`src/rtl/accel_ctrl_pkg.sv`:
```
// Shared definitions for the accelerator loop-control blocks.
//   state_t      : countdown sequencer state encoding
//   N_MIN, N_MAX : legal range of the counter width parameter
package accel_ctrl_pkg;

    typedef enum logic [1:0] {
        ST_IDLE   = 2'b00,
        ST_COUNT  = 2'b01,
        ST_FINISH = 2'b10
    } state_t;

    localparam int N_MIN = 2;
    localparam int N_MAX = 16;

endpackage

```
`src/rtl/countdown_sequencer.sv`:
```
// Loadable N-bit down-counter with start/busy/done handshake.
// A controller loads an iteration count with start, the block decrements on
// each en while counting, and pulses done on the terminal decrement.
//
// Ports
//   clk      in   rising-edge clock
//   rst      in   asynchronous reset, active-high
//   start    in   load request, accepted only while ready
//   load_val in   count to load (N bits)
//   en       in   decrement enable, effective only while counting
//   auto     in   reload from the reload register at the terminal decrement
//   abort    in   cancel a running count (no done)
//   dout     out  current count (registered)
//   ready    out  start can be accepted (IDLE or FINISH)
//   busy     out  counting
//   done     out  one-cycle completion pulse (registered)
//   last     out  combinational: counting and dout == 1
//
// state  | meaning
// IDLE   | waiting for start, dout = 0
// COUNT  | decrementing on en
// FINISH | single cycle after completion, done = 1, start may chain a run
module countdown_sequencer
    import accel_ctrl_pkg::*;
#(
    parameter int N = 4
) (
    input  logic         clk,
    input  logic         rst,
    input  logic         start,
    input  logic [N-1:0] load_val,
    input  logic         en,
    input  logic         auto,
    input  logic         abort,
    output logic [N-1:0] dout,
    output logic         ready,
    output logic         busy,
    output logic         done,
    output logic         last
);

    localparam logic [N-1:0] ONE = {{(N-1){1'b0}}, 1'b1};

    state_t       state, state_nxt;
    logic [N-1:0] count, count_nxt;
    logic [N-1:0] reload, reload_nxt;
    logic         done_q, done_nxt;

    always_ff @(posedge clk or posedge rst) begin
        if (rst) begin
            state  <= ST_IDLE;
            count  <= '0;
            reload <= '0;
            done_q <= 1'b0;
        end else begin
            state  <= state_nxt;
            count  <= count_nxt;
            reload <= reload_nxt;
            done_q <= done_nxt;
        end
    end

    always_comb begin
        state_nxt  = state;
        count_nxt  = count;
        reload_nxt = reload;
        done_nxt   = 1'b0;
        case (state)
            ST_IDLE, ST_FINISH: begin
                if (start) begin
                    if (load_val != '0) begin
                        count_nxt  = load_val;
                        reload_nxt = load_val;
                        state_nxt  = ST_COUNT;
                    end else begin
                        // zero-length run: report completion without counting
                        count_nxt = '0;
                        done_nxt  = 1'b1;
                        state_nxt = ST_FINISH;
                    end
                end else if (state == ST_FINISH) begin
                    state_nxt = ST_IDLE;
                end
            end
            ST_COUNT: begin
                // abort takes priority over a coincident terminal decrement
                if (abort) begin
                    count_nxt = '0;
                    state_nxt = ST_IDLE;
                end else if (en) begin
                    if (count == ONE) begin
                        done_nxt = 1'b1;
                        if (auto) begin
                            count_nxt = reload;
                        end else begin
                            count_nxt = '0;
                            state_nxt = ST_FINISH;
                        end
                    end else begin
                        count_nxt = count - ONE;
                    end
                end
            end
            default: begin
                count_nxt = '0;
                state_nxt = ST_IDLE;
            end
        endcase
    end

    assign dout  = count;
    assign done  = done_q;
    assign busy  = (state == ST_COUNT);
    assign ready = (state != ST_COUNT);
    assign last  = (state == ST_COUNT) && (count == ONE);

endmodule

```
`config.mk`:
```
export PLATFORM = ihp-sg13g2
export DESIGN_NAME = countdown_sequencer
export DESIGN_NICKNAME = d
export VERILOG_FILES = /design/src/rtl/accel_ctrl_pkg.sv /design/src/rtl/countdown_sequencer.sv
export SDC_FILE = /design/constraint.sdc
export NUM_CORES = 1
export LEC_CHECK = 0
export ABC_AREA = 1
export ABC_CLOCK_PERIOD_IN_PS = 1300
export BUFFER_PORTS_ARGS = -buffer_cell sg13g2_buf_2
export CAP_MARGIN = 15
export CORE_AREA = 20 20 83 86
export CTS_CLUSTER_SIZE = 4
export DETAILED_ROUTE_END_ITERATION = 7
export DIE_AREA = 0 0 103 106
export MAX_ROUTING_LAYER = Metal4
export PLACE_DENSITY = 0.49
export SLEW_MARGIN = 20
export SYNTH_ARGS = -nofsm -noshare
export SYNTH_HDL_FRONTEND = slang
export SYNTH_SLANG_ARGS = --single-unit
export TNS_END_PERCENT = 10
```
`constraint.sdc`:
```
create_clock -name clk -period 1.3 [get_ports clk]
set_input_delay 0 -clock clk [delete_from_list [all_inputs] [get_ports clk]]
set_output_delay 0 -clock clk [all_outputs]
set_load 0.1 [all_outputs]
```
==> results.json, run 1 <==
{
  "finalHoldViolCount": 0,
  "grt_pass1_wl_um": 3920,
  "initial_core_util_pct": 30.8,
  "worstSetupPathType": "reg2reg",
  "drc": 0,
  "drt-wirelength-per-cell_um": 21.2,
  "timing.fmax_mhz": 982,
  "multi_input_area_sq_um": 541,
  "fp.coreArea_sq_um": 3770,
  "root_buffer": "buf_2",
  "cts_max_level": 1,
  "grt_busiest_layer": "Metal2",
  "yosysWarnings": 1,
  "drv_fanout": 0,
  "num_antenna_cells": 0,
  "regArea_sq_um": 539,
  "finalSetupViolations": 0,
  "syn_avg_cell_area_sq_um": 13.7,
  "outcome": "completed",
  "use_metal3_pct": 5.60,
  "slew_headroom_pct": 88.4,
  "num_tap_cells": 0,
  "insertion_delay_ns": 0.16,
  "grt_pass1_vias": 628,
  "cts_setup_buffers": 0,
  "area_growth_pct": 18.4,
  "synth_compound_area_share_pct": 11.7,
  "arrival_ns": 1.07,
  "dr_wl_metal4_um": 11,
  "worstMarginPinSlew_ns": 0.290,
  "slew_viol_final": 0,
  "ioPinCount": 18,
  "rsz0062_at_grt": "false",
  "ant_nets": 0,
  "metal4_usage_pct": 0,
  "nets": 119,
  "track_usage_pct": 4.71,
  "p_total_w": 0.00170,
  "ys_seq_area_share_pct": 46.3,
  "synth_nets": 95,
  "cts_sinks": 11,
  "final_cells": 108,
  "grtUsagemetal2_pct": 8.18,
  "fillerInstances": 262,
  "powerDensity_nw_per_um2": 1230,
  "cts_buffers": 3,
  "globalplace.congestion": 0.611,
  "min_period_ns": 1.02,
  "cp_max_fo": 8,
  "startpoint_type": "register",
  "setup-tns-final_ns": 0,
  "io_buffers": 17,
  "clk_path_buf_depth": 2,
  "synth_simple_gate_area_share_pct": 31.7,
  "synth_area_sq_um": 1160,
  "p_leak_nw": 153,
  "ys_ff_latch": 11,
  "firstDrtPassIters": 2,
  "cts_hold_buf": 0,
  "min_path_type": "in2reg",
  "hpwlAfterDp_um": 1920,
  "post_synth_xor_area_fraction_pct": 2.50,
  "place_inst": 104,
  "synthCells": 85,
  "drive_gt1_share_pct": 29.6,
  "antenna_found_initial": 0,
  "clk_pin_slew_ns": 0.07,
  "grt-ovfl-total": 0,
  "cts_resized": 0,
  "chipWidth_um": 103,
  "vdd_ir_drop_max_mv": 21.7,
  "wl_metal3_um": 1040,
  "synth_comb_area_leader": "simple AND/OR/NAND/NOR gates",
  "cts_tree": "done",
  "routed_wl_um": 2290,
  "synth_cell_types": 17,
  "period_share_pct": 78.3,
  "grt_max_degree": 9,
  "drv_cap": 0,
  "drt-metal2-wl_um": 1240,
  "required_ns": 1.36,
  "synth_mux_area_share_pct": 0,
  "die_area_sq_um": 10900,
  "fp.dieH_um": 106,
  "viasPerCell": 5.31,
  "vias": 574,
  "drt_iter0_drc": 22,
  "cp-end-kind": "register",
  "rows": 16,
  "skew_ns": 0.00575
}
-- power breakdown --
group	internal, W	switching [W]
logic	0.000211	0.000605
registers	0.000661	0.000102
clock network	0.0000485	0.0000704
-- stage by stage --
step                hold slack [ns]  area, sq um  utilization [%]  worst slack [ns]
floorplan                     0.109         1180                -            0.0200
global placement              0.198         1340             35.6             0.278
detailed placement            0.192         1340             35.6             0.282
CTS                         0.00665         1380             36.5             0.255
global route                 0.0244         1380             36.5             0.143
finish                       0.0107         1380             36.5             0.282
-- registers in the layout, summed over array words and instances (netlist names) --
signal	cells
dout	4
done	1
reload	4
state	2
-- path summary, 6_finish.rpt --
path,start,endpoint,slack [ns],cells after the start
setup / recovery,state[0],state[0],0.28,8
hold / removal,en,done,0.01,3
setup reg to reg,state[0],state[0],0.28,8
hold reg to reg,reload[1],reload[1],0.30,2
max in group asynchronous,rst,reload[3],0.89,3
min in group asynchronous,rst,state[0],0.16,2
-- Yosys cell counts --
master	instances	area, sq um
a21oi_1	9	81.6
dfrbpq_1	11	539
inv_1	12	65.3
inv_2	1	7.26
inv_8	1	18.1
nand2_1	21	152
nand2_2	3	32.7
nand2b_1	1	9.07
nand2b_2	1	14.5
nand3_1	1	9.07
nand4_1	5	54.4
nor2_1	8	58.1
nor2_2	2	21.8
nor3_2	1	16.3
o21ai_1	6	54.4
xnor2_1	1	14.5
xor2_1	1	14.5
-- cells in the final DEF (no fill, tap or decap) --
master / netlist / routed
nand2b_1: 1 / 1
nand2b_2: 1 / 1
xnor2_1: 1 / 1
nor2_2: 2 / 4
buf_2: 0 / 20
nand3_1: 1 / 1
o21ai_1: 6 / 6
inv_4: 0 / 1
dfrbpq_1: 11 / 11
nand2_1: 21 / 21
nand4_1: 5 / 5
nor3_2: 1 / 1
buf_1: 0 / 2
a21oi_1: 9 / 9
nand2_2: 3 / 3
xor2_1: 1 / 1
nor2_1: 8 / 6
inv_1: 12 / 12
inv_8: 1 / 1
inv_2: 1 / 1
-- layer usage --
| layer | share of wire [%] | vias to the layer above |
|---|---|---|
| Metal5 | 0 | - |
| Metal4 | 0.48 | 0 |
| Metal3 | 46 | 4 |
| Metal2 | 54 | 244 |
| Metal1 | - | 326 |
-- final cells by class --
class                   count  area share [%]
inverters                  14            6.98
flip-flops and latches     11            39.1
multi-input cells          60            39.3
repair buffers             19            12.3
clock inverters             1           0.395
clock buffers               3            1.98
-- cell families (layout without fill, tap and decap cells) --
logic type | Yosys count | count (layout)
AOI/OAI and AO/OA | 15 | 15
xor gates and xnor gates | 2 | 2
buffers and inverters | 14 | 37
DFF | 11 | 11
and+or+nand+nor | 43 | 43
-- worst max-delay path: stages, from the launching register on --
cell	delay, ns
dfrbpq_1	0.27
inv_8	0.05
nor3_2	0.24
nand2_2	0.09
nand2_2	0.08
nand2b_2	0.06
nand2_2	0.04
nand2_1	0.05
nand2_1	0.03
Power figures use the tool's default switching activity.
==> inputs of run 2 (changes only) <==
- ABC_CLOCK_PERIOD_IN_PS: 1300 -> 1030
- clock period: 1.3 -> 1.03 ns (I/O delays scaled with it)
==> run 2 against run 1 <==
Compared with the run above:
- first-iteration DRC count rose by 110%
- flip-flop and latch count stayed put
- worst hold slack is essentially flat
- count of clock-buffer cells in the layout is the same
- sequential share of layout area fell by 0.37 points
- cell count grew 1.9%
- via count up 1.9%
- register-to-register slack lost 0.11 ns
- critical endpoint is now last
==> results.json, run 2 (synthesis results as in run 1) <==
{
  "fp.coreArea_sq_um": 3770,
  "drt_iter0_drc": 46,
  "clk_pin_slew_ns": 0.06,
  "min_period_ns": 0.951,
  "period_share_pct": 92.4,
  "switching_share_pct": 45.6,
  "root_buffer": "buf_2",
  "cp_slowest_cell": "dfrbpq_2",
  "final_cells": 110,
  "timing.fmax_mhz": 1050,
  "rsz0062_at_grt": "false",
  "finalSetupViolations": 0,
  "p_switching_w": 0.000992,
  "final_common_cell": "nand2_1",
  "ioPinCount": 18,
  "ant_nets": 0,
  "required_ns": 1.03,
  "placed_area_sq_um": 1360,
  "worstSetupPathType": "reg2out",
  "fillerInstances": 259,
  "clk_path_buf_depth": 2,
  "grt_pass1_wl_um": 3480,
  "p_clk_share_pct": 6.9,
  "path_buf_inv": 3,
  "final_cell_mix": "nand2_1, buf_2, inv_1",
  "vias": 585,
  "drt-wirelength-per-cell_um": 20.4,
  "nets": 121,
  "drc": 0,
  "p_int_w": 0.00118,
  "outcome": "completed",
  "fp.dieH_um": 106,
  "p_leak_nw": 152,
  "seq_power_share_pct": 44.8,
  "chipWidth_um": 103,
  "initial_core_util_pct": 30.8,
  "hpwlAfterDp_um": 1830,
  "skew_ns": 0.00527,
  "drive_gt1_share_pct": 32.7,
  "cts_setup_buffers": 0,
  "cp_max_fo": 6,
  "cts_resized": 1,
  "setup_slack_ns": 0.0786,
  "routed_wl_um": 2240,
  "rows": 16,
  "insertion_delay_ns": 0.17,
  "powerDensity_nw_per_um2": 1550,
  "grt_max_degree": 9,
  "cts_max_level": 1,
  "cts_buffers": 3,
  "drv_cap": 0,
  "path_common_cell": "nor2_2",
  "viasPerCell": 5.32,
  "cts_hold_buf": 0,
  "place_ws_ns": 0.144,
  "num_tap_cells": 0,
  "cp_top_family": "buffers and inverters",
  "path_cells": "inv_1 > nor2_2 > nand2_1 > buf_1 > nor2_2 > buf_4",
  "num_antenna_cells": 0,
  "place_inst": 106,
  "startpoint_type": "register",
  "io_buffers": 17,
  "vdd_ir_drop_max_mv": 8.48,
  "fin_area_sq_um": 1400,
  "slew_headroom_pct": 91.5,
  "cts_sinks": 11,
  "grt_pass1_vias": 562,
  "drv_fanout": 0,
  "grt-ovfl-total": 0,
  "min_path_type": "in2reg",
  "firstDrtPassIters": 4,
  "worstMarginPinSlew_ns": 0.214,
  "slew_viol_final": 0,
  "arrival_ns": 0.95,
  "area_growth_pct": 20.7,
  "track_usage_pct": 4.32,
  "cp-end-kind": "primary output",
  "comb_power_share_pct": 48.3,
  "finalHoldViolCount": 0,
  "slowest_delay_ns": 0.23,
  "die_area_sq_um": 10900,
  "globalplace.congestion": 0.608,
  "antenna_found_initial": 0,
  "cts_tree": "done"
}
==> run 2: final cells by class <==
class	instances	area [sq um]	area share, %
Inverter	14	96.2	6.85
Timing Repair Buffer	21	191	13.6
Sequential cell	11	544	38.8
Multi-Input combinational cell	60	541	38.5
Clock inverter	1	5.44	0.388
Clock buffer	3	27.2	1.94
==> run 2: worst paths after layout <==
check / start / end / slack [ns] / depth (start not counted)
min in group asynchronous: rst / state[0] / 0.15 / 2
min: en / done / 0.01 / 3
max: dout[0] / last / 0.08 / 6
min reg2reg: reload[1] / reload[1] / 0.30 / 2
max in group asynchronous: rst / dout[1] / 0.70 / 3
max reg2reg: state[0] / state[0] / 0.17 / 7
==> run 2: power groups by stage <==
stage | clock [W] | combinational, W | sequential [W]
final | 0.000150 | 0.00105 | 0.000975
after global routing | 0.000171 | 0.00113 | 0.000998
after CTS | 0.000159 | 0.00106 | 0.000970
after detailed placement | 0 | 0.00105 | 0.000980
after global placement | 0 | 0.00106 | 0.000978
after floorplan | 0 | 0.000577 | 0.00122
==> run 2: metal layers <==
layer	global-route usage (%)	routed length [um]	vias to the layer above
Metal3	4.87	973	11
Metal2	7.86	1190	244
Metal5	-	0	-
Metal1	-	-	330
Metal4	0	77	0
==> run 2: worst min-delay path, stage by stage <==
cell	delay (ns)
buf_2	0.06
nand2_1	0.04
o21ai_1	0.05
==> run 2: stage by stage <==
step	util [%]	hold WS (ns)	setup TNS, ns	total power, W
3_3_place_gp	36.1	0.189	0	0.00204
5_1_grt	37.2	0.0187	0	0.00230
3_5_place_dp	36.1	0.190	0	0.00203
6_report	37.2	0.0105	0	0.00218
2_1_floorplan	-	0.109	-0.644	0.00180
4_1_cts	37.1	0.00509	0	0.00219
==> inputs of run 3 (changes only) <==
- ABC_AREA: 1 -> unset
==> run 3 against run 2 <==
Compared with the run above:
- flip-flop and latch count unchanged
- synthesized cell count decreased by 12%
- core utilization decreased by 0.82 points
- wire length increased by 14%
- via count increased by 0.51%
- clock power increased by 8%
- clock skew increased by 0.00078 ns
- sequential share of layout area increased by 1.1 points
- combinational power decreased by 44%
- global-route usage increased by 0.61 points
- fmax decreased by 0.60%
- area after synthesis decreased by 1.2%
- largest cell class is now multi-input gates
==> results.json, run 3 <==
{
  "outcome": "completed",
  "final_cell_mix": "buf_2, inv_1",
  "firstDrtPassIters": 4,
  "grt_busiest_layer": "Metal2",
  "synth_simple_gate_area_share_pct": 29.1,
  "powerDensity_nw_per_um2": 1130,
  "drive_gt1_share_pct": 34.0,
  "globalplace.congestion": 0.625,
  "reg2reg_slack_ns": 0.12,
  "synth_area_sq_um": 1150,
  "metal4_usage_pct": 0,
  "vias": 588,
  "clk_pin_slew_ns": 0.08,
  "cp_max_fo": 7,
  "drv_fanout": 0,
  "cp-end-kind": "primary output",
  "grtUsagemetal2_pct": 7.95,
  "cts_resized": 0,
  "area_growth_pct": 19.6,
  "use_metal3_pct": 6.29,
  "path_cells": "or3_1 > nor3_2 > buf_2",
  "vdd_ir_drop_max_mv": 3.43,
  "initial_core_util_pct": 30.4,
  "grt_max_degree": 9,
  "die_area_sq_um": 10900,
  "ys_top_cells_by_count": "dfrbpq_1, inv_1, a21oi_1, nand2_1, nand3_1",
  "skew_ns": 0.00605,
  "drt_iter0_drc": 48,
  "min_period_ns": 0.957,
  "num_tap_cells": 0,
  "synth_comb_area_leader": "simple AND/OR/NAND/NOR gates",
  "synthCells": 75,
  "slowest_delay_ns": 0.23,
  "ys_top_cells_by_area": "dfrbpq_1, inv_1, a21oi_1",
  "synth_cell_types": 23,
  "synth_nets": 85,
  "yosysWarnings": 1,
  "io_buffers": 17,
  "clk_path_buf_depth": 2,
  "finalHoldViolCount": 0,
  "timing.fmax_mhz": 1040,
  "syn_avg_cell_area_sq_um": 15.3,
  "fp.dieH_um": 106,
  "cts_tree": "done",
  "post_synth_xor_area_fraction_pct": 0,
  "final_cells": 97,
  "track_usage_pct": 4.93,
  "ys_ff_latch": 11,
  "arrival_ns": 0.96,
  "ant_nets": 0,
  "p_total_w": 0.00155,
  "routed_wl_um": 2560,
  "viasPerCell": 6.06,
  "cts_sinks": 11,
  "drc": 0,
  "chipWidth_um": 103,
  "yosys.area.top_type": "dfrbpq_1",
  "root_buffer": "buf_2",
  "worstSetupPathType": "reg2out",
  "cts_buffers": 3,
  "grt_pass1_wl_um": 4090,
  "antenna_found_initial": 0,
  "finalSetupViolations": 0,
  "rsz0062_at_grt": "false",
  "final_common_cell": "buf_2",
  "startpoint_type": "register",
  "cts_setup_buffers": 0,
  "path_buf_inv": 1,
  "grt_pass1_vias": 645,
  "worstMarginPinSlew_ns": 0.224,
  "drv_cap": 0,
  "yosys.cell_count.top_type": "dfrbpq_1",
  "slew_viol_final": 0,
  "period_share_pct": 92.9,
  "cts_hold_buf": 0,
  "ys.flop_type": "dfrbpq_1",
  "slew_headroom_pct": 91.1,
  "cts_max_level": 1,
  "synth_top_area_share_pct": 46.9,
  "synth_mux_area_share_pct": 3.16,
  "synth_compound_area_share_pct": 16.1,
  "num_antenna_cells": 0,
  "grt-ovfl-total": 0,
  "nets": 108,
  "fp.coreArea_sq_um": 3770,
  "p_leak_nw": 153,
  "cp_top_family": "simple AND/OR/NAND/NOR gates",
  "fillerInstances": 259,
  "min_path_type": "in2reg",
  "drt-wirelength-per-cell_um": 26.4,
  "place_inst": 93,
  "hpwlAfterDp_um": 2090,
  "ioPinCount": 18,
  "ys_seq_area_share_pct": 46.9,
  "required_ns": 1.03,
  "cp_slowest_cell": "dfrbpq_2",
  "rows": 16,
  "insertion_delay_ns": 0.17
}
## run 3: cell types whose count changed in the layout (fill, tap and decap cells not counted), moves of 3 or more
cell,previous run,this run
a21oi_1,9,6
a22oi_1,0,4
buf_1,3,0
nand2_1,21,6
nand2_2,3,0
nand3_1,1,6
nand4_1,5,1
nor2b_1,0,3
or2_1,0,3
## run 3: kinds of logic (layout without fill, tap and decap cells)
family / after synthesis / after routing
compound gates: 18 / 18
buf+inv: 10 / 32
flops: 11 / 11
mux: 2 / 2
simple gates: 34 / 34
## run 3: area by class of cell
type	instances	area (sq um)	share of cell area, %
clock buffers	3	27.2	1.98
clock inverters	1	5.44	0.396
inverters	10	67.1	4.89
multi-input cells	54	562	41.0
flip-flops and latches	11	548	39.9
repair buffers	18	163	11.9
## run 3: metal layers
layer	wire length (um)	share of wire (%)
Metal4	11	0.43
Metal5	0	0
Metal3	1270	50
Metal2	1280	50
## run 3: final timing paths
kind | from | endpoint | cells past startpoint
max | dout[1] | last | 3
min | start | reload[1] | 3
max reg2reg | state[0] | dout[0] | 4
min reg2reg | state[1] | state[1] | 2
max in group asynchronous | rst | reload[2] | 3
min in group asynchronous | rst | state[0] | 2
## run 3: per-stage QoR
| step | area (sq um) | util, % | setup slack, ns | hold WS [ns] | TNS (ns) |
|---|---|---|---|---|---|
| 6_report | 1370 | 36.4 | 0.0729 | 0.0112 | 0 |
| 5_1_grt | 1370 | 36.4 | 0.0190 | 0.0333 | 0 |
| 4_1_cts | 1370 | 36.4 | 0.0628 | 0.0126 | 0 |
| 3_5_place_dp | 1340 | 35.5 | 0.140 | 0.198 | 0 |
| 3_3_place_gp | 1340 | 35.5 | 0.131 | 0.197 | 0 |
| 2_1_floorplan | 1180 | - | -0.146 | 0.0956 | -0.369 |
## run 3: tightest hold or removal path: stages
cell	delay (ns)
buf_2	0.08
nand2_1	0.04
o21ai_1	0.04
## run 3: where the power goes
part | switching (W) | total, W | internal [W]
combinational | 0.000426 | 0.000588 | 0.000162
clock | 0.000101 | 0.000162 | 0.0000615
sequential | 0.0000809 | 0.000799 | 0.000718
total | 0.000608 | 0.00155 | 0.000941
